File: config.mk
export PLATFORM = asap7
export DESIGN_NAME = mem_port_arbiter
export DESIGN_NICKNAME = d
export VERILOG_FILES = /design/src/rtl/mem_port_arbiter.sv
export SDC_FILE = /design/constraint.sdc
export NUM_CORES = 1
export LEC_CHECK = 0
export ABC_AREA = 1
export BUFFER_PORTS_ARGS = -buffer_cell BUFx2_ASAP7_75t_R
export CELL_PAD_IN_SITES_DETAIL_PLACEMENT = 0
export CELL_PAD_IN_SITES_GLOBAL_PLACEMENT = 1
export CORE_ASPECT_RATIO = 1.4
export CORE_MARGIN = 1
export CORE_UTILIZATION = 43
export CORNER = BC
export DETAILED_ROUTE_END_ITERATION = 10
export PLACE_DENSITY = 0.94
export SLEW_MARGIN = 20
export SYNTH_ARGS = -nofsm -noshare
export SYNTH_HDL_FRONTEND = slang
export SYNTH_SLANG_ARGS = --single-unit
File: constraint.sdc
# times in ps, capacitances in fF
create_clock -name clk -period 250 [get_ports clk]
set_clock_uncertainty 5 [all_clocks]
set_input_delay 37.5 -clock clk [delete_from_list [all_inputs] [get_ports clk]]
set_output_delay 37.5 -clock clk [all_outputs]
set_load 1 [all_outputs]
File: src/rtl/mem_port_arbiter.sv
// Two-requester RAM port arbiter. Round-robin on ties, one RAM access in flight,
// fixed RD_LAT-cycle access window followed by a one-cycle ready pulse.
module mem_port_arbiter #(
  parameter int RD_LAT = 1,
  parameter int AW     = 32
) (
  input  logic          clk,
  input  logic          rst,
  input  logic          m0_req,
  input  logic          m0_we,
  input  logic [AW-1:0] m0_addr,
  input  logic [31:0]   m0_wdata,
  output logic [31:0]   m0_rdata,
  output logic          m0_ready,
  input  logic          m1_req,
  input  logic          m1_we,
  input  logic [AW-1:0] m1_addr,
  input  logic [31:0]   m1_wdata,
  output logic [31:0]   m1_rdata,
  output logic          m1_ready,
  output logic          mem_en,
  output logic          mem_we,
  output logic [AW-1:0] mem_addr,
  output logic [31:0]   mem_wdata,
  input  logic [31:0]   mem_rdata,
  output logic          busy
);

  typedef enum logic [1:0] {S_IDLE = 2'd0, S_ACCESS = 2'd1, S_DONE = 2'd2} state_t;

  state_t        r_state, w_next;
  logic [2:0]    r_cnt;
  logic          r_last;  // 1 = m1 owns / was granted last
  logic          r_en, r_we, r_rdy0, r_rdy1, r_busy;
  logic [AW-1:0] r_addr;
  logic [31:0]   r_wdata, r_rd0, r_rd1;
  logic          w_any, w_pick, w_last_acc;
  logic          w_en_nxt, w_rdy0_nxt, w_rdy1_nxt, w_busy_nxt;

  assign w_any      = m0_req | m1_req;
  // m1 wins when alone, or on a tie when m0 was granted last
  assign w_pick     = m1_req & (~m0_req | ~r_last);
  assign w_last_acc = (r_state == S_ACCESS) && (r_cnt == 3'd1);

  always_ff @(posedge clk) begin
    if (rst) r_state <= S_IDLE;
    else     r_state <= w_next;
  end

  always_comb begin
    w_next = r_state;
    case (r_state)
      S_IDLE:   if (w_any) w_next = S_ACCESS;
      S_ACCESS: if (r_cnt == 3'd1) w_next = S_DONE;
      S_DONE:   w_next = S_IDLE;
      default:  w_next = S_IDLE;
    endcase
  end

  always_comb begin
    w_en_nxt   = (r_state == S_IDLE) && w_any;
    w_rdy0_nxt = w_last_acc && !r_last;
    w_rdy1_nxt = w_last_acc && r_last;
    w_busy_nxt = (w_next != S_IDLE);
  end

  always_ff @(posedge clk) begin
    if (rst) begin
      r_cnt   <= '0;
      r_last  <= 1'b1;
      r_en    <= 1'b0;
      r_we    <= 1'b0;
      r_addr  <= '0;
      r_wdata <= '0;
      r_rd0   <= '0;
      r_rd1   <= '0;
      r_rdy0  <= 1'b0;
      r_rdy1  <= 1'b0;
      r_busy  <= 1'b0;
    end else begin
      r_en   <= w_en_nxt;
      r_rdy0 <= w_rdy0_nxt;
      r_rdy1 <= w_rdy1_nxt;
      r_busy <= w_busy_nxt;
      case (r_state)
        S_IDLE: if (w_any) begin
          r_last  <= w_pick;
          r_cnt   <= 3'(RD_LAT);
          r_we    <= w_pick ? m1_we    : m0_we;
          r_addr  <= w_pick ? m1_addr  : m0_addr;
          r_wdata <= w_pick ? m1_wdata : m0_wdata;
        end
        S_ACCESS: begin
          r_cnt <= r_cnt - 3'd1;
          // write transactions leave both rdata registers untouched
          if (r_cnt == 3'd1 && !r_we) begin
            if (r_last) r_rd1 <= mem_rdata;
            else        r_rd0 <= mem_rdata;
          end
        end
        S_DONE:  r_we <= 1'b0;
        default: ;
      endcase
    end
  end

  assign mem_en    = r_en;
  assign mem_we    = r_we;
  assign mem_addr  = r_addr;
  assign mem_wdata = r_wdata;
  assign m0_rdata  = r_rd0;
  assign m1_rdata  = r_rd1;
  assign m0_ready  = r_rdy0;
  assign m1_ready  = r_rdy1;
  assign busy      = r_busy;

endmodule

==> metrics.cfg, run 1 <==
[place]
postPlaceCellArea_sq_um = 133
dp_hpwl_um = 2000
finalWeightedCongestion = 0.572
io_buffers = 298

[cells_and_area]
drive_gt1_frac = 0.486
fin_nets = 1611
most-common-layout-cells = BUFx2, AOI21x1, INVx1
final_common_cell = BUFx2
postLayoutCellArea_sq_um = 162
syn2layout_area_growth_pct = 45.6
diodes = 0

[clock_network]
cts_setup_buffers = 0
htree_num_levels = 4
cts-root-buf = BUFx4
cts_sinks = 139
cts-buffers-inserted = 17
cts_tree = built
cts_buffer_depth = 2
clock_latency_ps = 64
clkTransAtPathRegs_ps = 11

[drt]
wl_m2_um = 973
routed_wl_um = 3050
detail-route-antenna-nets = 0
m4WireLength_um = 374
drt_iter0_markers = 123
num_vias = 9983
wl_m3_um = 1550
first_pass_iters = 4
avgViaCountPerCell = 6.25
routedWlPerCell_um = 1.91
drc = 0

[critical_path]
cp_num_buf_inv = 3
end_kind = register
crit_path_max_fanout = 27
slowest_delay_ps = 57
worstSetupStartpointType = register
critPathKind = register to register
worstPathCellList = NAND2x2 > NOR2x2 > INVx3 > BUFx6f > AO21x1 > AOI21x1 > BUFx2
cp_data_required_time_ps = 300
critPathTopFamily = buffers and inverters
cp_slowest_cell = DFFHQNx1
worstPathArrival_ps = 271

[grt]
grt_max_degree = 38
grt_first_pass_wirelength_um = 4560
grt_pass1_vias = 9609
grt_overflow = 0
grt_use_total = 0.108

[pwr]
p_per_area_nw_per_um2 = 16900
p_leak_uw = 0.0940
worst_ir_drop_vdd_mv = 7.31

[synthesis]
syn_inst = 845
synth_cell_types = 25
synth_seq_cells = 139
synth_area_sq_um = 111
ys_warn_count = 1
syn-num-nets = 1011
ys_seq_area_frac = 0.365
synth.avg_cell_area_sq_um = 0.131

[floorplan]
ios = 299
die_h_um = 21.0
row_count = 70
core_area_sq_um = 256
floorplan.initialDensity = 0.434
die_area_sq_um = 327
die-width_um = 15.6

[timing]
timing.max_slew.rel_slack = 0.718
setup_tns_ps = 0
timing.final.crit_period_ps = 221
rsz0062_at_grt = false
setup_viol_count_final = 0
tightest_slew_ps = 90.4
drv_slew = 0
clock.fmax_mhz = 4520
min_period_over_period = 0.885
hold_viol_final = 0

[flow_run]
maxCapViolCount = 0

[status]
outcome = complete, no violations

[min_path]
hp-class = input port to register

## kinds of logic after synthesis
family,after synthesis,synth area share
buf+inv,218,0.130
simple gates,155,0.173
flops,139,0.365
compound gates,333,0.332
## worst paths after layout
check | start | to | slack [ps] | cells past startpoint
worst max register to register | r_state[0]$_SDFF_PP0_ | mem_wdata[24]$_SDFFE_PP0P_ | 29 | 7
worst min-delay path | mem_rdata[4] | m1_rdata[4]$_SDFFE_PP0P_ | 2 | 4
worst max-delay path | r_state[0]$_SDFF_PP0_ | mem_wdata[24]$_SDFFE_PP0P_ | 29 | 7
worst min register to register | m1_rdata[19]$_SDFFE_PP0P_ | m1_rdata[19]$_SDFFE_PP0P_ | 39 | 3
## final cells by class
type                    instances  area [sq um]
multi-input cells             488          56.1
fillers                      1139          94.4
inverters                     148          6.66
clock inverters                 4         0.292
repair buffers                651          49.1
clock buffers                  28          4.94
flip-flops and latches        139          40.5
well taps                     140          4.08
## synth_stat cells, drive strengths merged
library cell,instances,area (sq um)
BUF,70,7.74
NAND2,71,6.33
OA21,2,0.204
NAND3,67,11.0
OAI21,66,7.70
DFFHQN,139,40.5
INV,148,6.65
OR4,1,0.102
AND3,4,0.379
AND2,3,0.262
NOR2,9,1.14
AOI211,1,0.175
AOI21,197,23.0
AO21,67,5.86
## worst min-delay path: stages
cell	delay [ps]
BUFx2	11
BUFx2	15
NAND3x1	12
AOI21x1	7
## through the flow
stage / setup WS (ps) / util / hold slack (ps) / total power (uW) / cells
detailed placement: 43.1 / 0.519 / 38.5 / 1720 / 1244
finish: 28.8 / 0.631 / 1.85 / 2740 / 1598
global route: 23.8 / 0.631 / 0.0758 / 2810 / 1598
global placement: 46.0 / 0.519 / 38.1 / 1710 / 1244
floorplan: 76.2 / - / 36.8 / 1560 / 845
CTS: 35.1 / 0.613 / -5.14 / 2710 / 1532
## sequential cells by signal, indices dropped and copies added, names as in the netlist
name	flops
busy	1
m1_rdata	32
mem_addr	32
mem_wdata	32
mem_en	1
m0_ready	1
m1_ready	1
r_cnt	3
mem_we	1
r_state	2
m0_rdata	32
r_last	1
## report_power, final
| part | leakage (uW) | internal, uW | switching, uW |
|---|---|---|---|
| clock network | 0.00475 | 543 | 346 |
| registers | 0.0226 | 949 | 44.7 |
| logic | 0.0667 | 377 | 478 |
| total | 0.0940 | 1870 | 869 |
## metal layers
metal,GRT usage,vias to the layer above,part of all wire
M3,0.229,693,0.51
M5,0.0360,2,0.047
M2,0.198,5178,0.32
M4,0.0627,175,0.12
M7,0,-,0
M1,-,3935,-
M6,0,0,0
## what timing repair did
item | CTS | global route
endpoints found under the hold margin | 129 | 74
gates resized for setup | 0 | 0
endpoints found under the setup margin | 0 | 0
hold buffers | 256 | 66
No activity file was read; power rests on OpenSTA's default activity.
==> inputs of run 2 (changes only) <==
- ABC_AREA: 1 -> unset
- CAP_MARGIN: unset -> 20
- CORE_UTILIZATION: 43 -> 41
==> run 2 against run 1 <==
Cell area decreased by 14%. Critical endpoint is now mem_addr[26]$_SDFFE_PP0P_. Register-to-register slack about the same. Largest cell class unchanged. Critical path type unchanged. Largest power group unchanged. Critical path depth decreased by 2.
==> metrics.cfg, run 2 <==
[min_path]
hold_end = r_last$_SDFFE_PP1P_
min-delay-start = m0_req
hold_path_depth = 3  ; -1
hp-class = input port to register

[cells_and_area]
final_common_cell = BUFx2
fin_nets = 1373  ; -15%
drive_gt1_frac = 0.544  ; +0.0587
diodes = 0  ; unchanged
n_fill_cell = 1156  ; +1.5%
most-common-layout-cells = BUFx2, DFFHQNx1, INVx1
final_util = 0.591  ; -0.0401
syn2layout_area_growth_pct = 42.0

[synthesis]
synth-async-reset-ratio = 0  ; unchanged
synth_most_common_cell = DFFHQNx1
ys_warn_count = 1  ; unchanged
syn-num-nets = 940  ; -7.0%
ys_top_cells_by_count = DFFHQNx1, INVx1, OA211x2
synth_area_leaders = DFFHQNx1, OA211x2, AOI21x1
ys.flop_type = DFFHQNx1
yosysTopAreaCell = DFFHQNx1
synth.avg_cell_area_sq_um = 0.126  ; -4.1%
synth_top_area_share = 0.415  ; +0.0503
synth_cell_types = 22  ; -12%
ys_seq_area_frac = 0.415  ; +0.0503
syn_inst = 774  ; -8.4%
synth_seq_cells = 139  ; unchanged
synth_area_sq_um = 97.6  ; -12%

[drt]
drc = 0  ; unchanged
avgViaCountPerCell = 6.61  ; +5.9%
routedWlPerCell_um = 1.97  ; +3.5%
m4WireLength_um = 366  ; -2.1%
detail-route-antenna-nets = 0  ; unchanged
num_vias = 8956  ; -10%
routed_wl_um = 2670  ; -12%
wl_m2_um = 865  ; -11%
first_pass_iters = 4  ; unchanged
wl_m3_um = 1280  ; -17%
drt_iter0_markers = 197  ; +60%

[floorplan]
floorplan.initialDensity = 0.416  ; -0.0172
core_area_sq_um = 234  ; -8.5%
die_h_um = 20.3  ; -3.6%
die-width_um = 15.0  ; -3.5%
ios = 299  ; unchanged
row_count = 67  ; -4.3%
die_area_sq_um = 305  ; -7.0%

[critical_path]
worstSetupStartpointType = register
end_kind = register
r2r_slack_ps = 28  ; about the same
crit_path_max_fanout = 36  ; +33%
critPathKind = register to register
cp_data_required_time_ps = 294  ; -6 ps
worstReg2RegStart = r_state[0]$_SDFF_PP0_
worstPathArrival_ps = 266  ; -5 ps
rr_worst_depth = 5  ; -2
r2r_end = mem_addr[26]$_SDFFE_PP0P_

[pwr]
p_per_area_nw_per_um2 = 19100  ; +13%
worst_ir_drop_vdd_mv = 6.45  ; -12%
total_power_uw = 2650  ; -3.2%
p_leak_uw = 0.0820  ; -13%

[timing]
fin_hold_ws_ps = 1.61  ; -0.240 ps
min_period_over_period = 0.888  ; +0.00298
rsz0062_at_grt = false
clock.fmax_mhz = 4510  ; -0.34%
setup_viol_count_final = 0  ; unchanged
layout_setup_ws_ps = 28.1  ; -0.745 ps
setup_tns_ps = 0  ; unchanged
drv_slew = 0  ; unchanged
hold_viol_final = 0  ; unchanged
tightest_slew_ps = 156  ; +65.8 ps
timing.max_slew.rel_slack = 0.512  ; -0.206
timing.final.crit_period_ps = 222  ; +0.745 ps

[flow_run]
maxCapViolCount = 0  ; unchanged

[grt]
grt_overflow = 0  ; unchanged
grt_pass1_vias = 8596  ; -11%
grt_use_total = 0.106  ; -0.00180
grt_max_degree = 80  ; +110%
grt_first_pass_wirelength_um = 4170  ; -8.4%

[clock_network]
cts-buffers-inserted = 17  ; unchanged
cts_setup_buffers = 0  ; unchanged
htree_num_levels = 4  ; unchanged
cts_buffer_depth = 2  ; unchanged
clkTransAtPathRegs_ps = 12  ; about the same
cts_tree = built
cts-root-buf = BUFx4
clock_latency_ps = 63  ; about the same
cts_sinks = 139  ; unchanged

[place]
io_buffers = 298  ; unchanged
dp_worst_setup_slack_ps = 30.3  ; -12.8 ps
finalWeightedCongestion = 0.569  ; -0.56%
dp_hpwl_um = 1800  ; -9.9%

[status]
outcome = complete, no violations

run 2: power by group:
part / total [uW] / switching, uW / internal (uW)
clock network: 1000 / 397 / 605
logic: 638 / 320 / 318
registers: 1010 / 45.4 / 965
total: 2650 / 762 / 1890
run 2: cells by family after synthesis:
kind of cell,synth area share
AO/OA/AOI/OAI,0.378
buffers and inverters,0.127
flip-flops,0.415
AND/OR/NAND/NOR,0.0793
run 2: area by class of cell:
cell class	instances	area, sq um	area share
Multi-Input combinational cell	420	44.7	0.322
Sequential cell	139	40.5	0.293
Timing Repair Buffer	490	36.8	0.266
Inverter	139	6.15	0.0444
Clock buffer	22	5.03	0.0363
Tap cell	134	3.91	0.0282
Clock inverter	10	1.47	0.0106
run 2: per-stage QoR:
stage | area, sq um | cells
final | 139 | 1354
after global routing | 139 | 1354
after CTS | 138 | 1342
after detailed placement | 119 | 1149
after global placement | 119 | 1149
after floorplan | 97.6 | 774
run 2: how the worst max path moves through the flow:
stage	from	to	slack, ps	cells past startpoint
after global placement	m1_req	mem_wdata[21]$_SDFFE_PP0P_	33	6
final	r_state[0]$_SDFF_PP0_	mem_addr[26]$_SDFFE_PP0P_	28	5
after CTS	r_state[0]$_SDFF_PP0_	mem_addr[14]$_SDFFE_PP0P_	35	5
after detailed placement	m1_req	mem_wdata[21]$_SDFFE_PP0P_	30	6
after floorplan	r_last$_SDFFE_PP1P_	m0_rdata[10]$_SDFFE_PP0P_	66	6
after global routing	r_state[0]$_SDFF_PP0_	mem_addr[13]$_SDFFE_PP0P_	23	5
run 2: worst max-delay path, cell delays in order, from the launching register on:
cell      delay (ps)
DFFHQNx1          51
INVx1             24
OR3x1             51
BUFx6f            32
AO21x1            24
AOI21x1           10
run 2: what timing repair did:
| item | 4_1_cts | 5_1_grt |
|---|---|---|
| endpoints found under the hold margin | 97 | 12 |
| endpoints found under the setup margin | 0 | 0 |
| gates resized for setup | 0 | 0 |
| hold buffers | 161 | 12 |
run 2: per-layer routing:
layer | up-vias | track usage | part of all wire
M1 | 3502 | - | -
M6 | 0 | 0 | 0
M3 | 745 | 0.213 | 0.48
M5 | 0 | 0.0411 | 0.058
M4 | 155 | 0.0565 | 0.14
M7 | - | 0 | 0
M2 | 4554 | 0.209 | 0.32
==> inputs of run 3 (changes only) <==
- RECOVER_POWER: unset -> 100
==> run 3 against run 2 <==
Setup slack got worse by 9.6 ps. First-iteration DRC count rose by 2.5%. Sequential share of layout area rose by 0.077 points. Largest cell class unchanged. Highest routed layer unchanged.
==> metrics.cfg, run 3 (synthesis gave the netlist of run 2 again) <==
[grt]
grt_overflow = 0  ; unchanged
grt_use_total = 0.106  ; unchanged
grt_first_pass_wirelength_um = 4170  ; unchanged
grt_pass1_vias = 8596  ; unchanged
grt_max_degree = 80  ; unchanged

[cells_and_area]
diodes = 0  ; unchanged
most-common-layout-cells = BUFx2, INVx1, DFFHQNx1
final_util = 0.590  ; -0.00155
n_fill_cell = 1165  ; +0.78%
regArea_sq_um = 40.5  ; unchanged
final_common_cell = BUFx2
syn2layout_area_growth_pct = 41.6
drive_gt1_frac = 0.543  ; -0.00164
fin_nets = 1373  ; unchanged
multi_input_area_sq_um = 44.7  ; about the same

[place]
dp_worst_setup_slack_ps = 30.3  ; unchanged
io_buffers = 298  ; unchanged
dp_hpwl_um = 1800  ; unchanged
finalWeightedCongestion = 0.569  ; unchanged

[pwr]
worst_ir_drop_vdd_mv = 6.45  ; about the same
p_leak_uw = 0.0812  ; -0.94%
p_per_area_nw_per_um2 = 19100  ; about the same

[critical_path]
worstPathCellList = INVx1 > OR3x1 > BUFx3 > AO21x1 > AOI21x1
worstSetupStartpointType = register
slowest_delay_ps = 51  ; about the same
worstPathArrival_ps = 275  ; +10 ps
end_kind = register
cp_data_required_time_ps = 294  ; about the same
crit_path_max_fanout = 36  ; unchanged
critPathKind = register to register
cp_slowest_cell = DFFHQNx1

[clock_network]
htree_num_levels = 4  ; unchanged
clock_latency_ps = 62  ; about the same
cts-buffers-inserted = 17  ; unchanged
cts_sinks = 139  ; unchanged
cts_buffer_depth = 2  ; unchanged
cts_tree = built
clkTransAtPathRegs_ps = 12  ; about the same
cts-root-buf = BUFx4
cts_resized = 0  ; unchanged

[timing]
drv_slew = 0  ; unchanged
setup_viol_count_final = 0  ; unchanged
min_period_over_period = 0.926  ; +0.0385
rsz0062_at_grt = false
setup_tns_ps = 0  ; unchanged
layout_setup_ws_ps = 18.5  ; -9.62 ps
timing.final.crit_period_ps = 232  ; +9.62 ps
clock.fmax_mhz = 4320  ; -4.2%
tightest_slew_ps = 160  ; +3.90 ps
fin_hold_ws_ps = 1.69  ; +0.0789 ps
timing.max_slew.rel_slack = 0.500  ; -0.0122
hold_viol_final = 0  ; unchanged

[floorplan]
die_h_um = 20.3  ; unchanged
row_count = 67  ; unchanged
ios = 299  ; unchanged
die-width_um = 15.0  ; unchanged
die_area_sq_um = 305  ; unchanged
floorplan.initialDensity = 0.416  ; unchanged
core_area_sq_um = 234  ; unchanged

[min_path]
hp-class = input port to register

[drt]
drt_iter0_markers = 202  ; +2.5%
num_vias = 8958  ; +0.022%
first_pass_iters = 4  ; unchanged
routedWlPerCell_um = 1.97  ; about the same
routed_wl_um = 2670  ; about the same
drc = 0  ; unchanged
avgViaCountPerCell = 6.62  ; about the same
detail-route-antenna-nets = 0  ; unchanged

[flow_run]
maxCapViolCount = 0  ; unchanged

[status]
outcome = complete, no violations

## run 3: report_power, final
part,switching [uW],internal [uW],total (uW)
Sequential,45.3,965,1010
Clock,396,605,1000
Combinational,319,315,634
## run 3: worst max-delay path: cells and delay by family (launching register included)
family	cells	cell delay, ps
compound gates	2	37
buf+inv	2	68
simple gates	1	47
flops	1	51
## run 3: final cells by class
type | count | share of cell area
clock inverters | 10 | 0.0107
inverters | 139 | 0.0444
multi-input cells | 420 | 0.323
repair buffers | 490 | 0.264
flip-flops and latches | 139 | 0.293
clock buffers | 22 | 0.0364
well taps | 134 | 0.0283
## run 3: path summary, 6_finish.rpt
kind                              startpoint                          to  slack (ps)  cells past startpoint
setup / recovery       r_state[0]$_SDFF_PP0_   mem_addr[16]$_SDFFE_PP0P_          18                      5
hold / removal                        m0_req         r_last$_SDFFE_PP1P_           2                      3
setup reg to reg       r_state[0]$_SDFF_PP0_   mem_addr[16]$_SDFFE_PP0P_          18                      5
hold reg to reg   mem_wdata[16]$_SDFFE_PP0P_  mem_wdata[16]$_SDFFE_PP0P_          40                      2
## run 3: metal layers
metal  vias to the layer above  routed length, um  GRT usage  part of all wire
M7                           -                  0          0                 0
M6                           0                  0          0                 0
M5                           0                156     0.0411             0.058
M4                         154                359     0.0565              0.13
M3                         721               1280      0.213              0.48
M2                        4581                871      0.209              0.33
M1                        3502                  -          -                 -
## run 3: repair_timing
action | CTS | global route
setup buffers | 0 | 0
hold buffers | 161 | 12
hold endpoints to repair | 97 | 12
## run 3: stage by stage
stage / std cells / power (uW) / cell area [sq um]
floorplan: 774 / 1430 / 97.6
global placement: 1149 / 1610 / 119
detailed placement: 1149 / 1610 / 119
CTS: 1342 / 2660 / 138
global route: 1354 / 2710 / 138
finish: 1354 / 2650 / 138
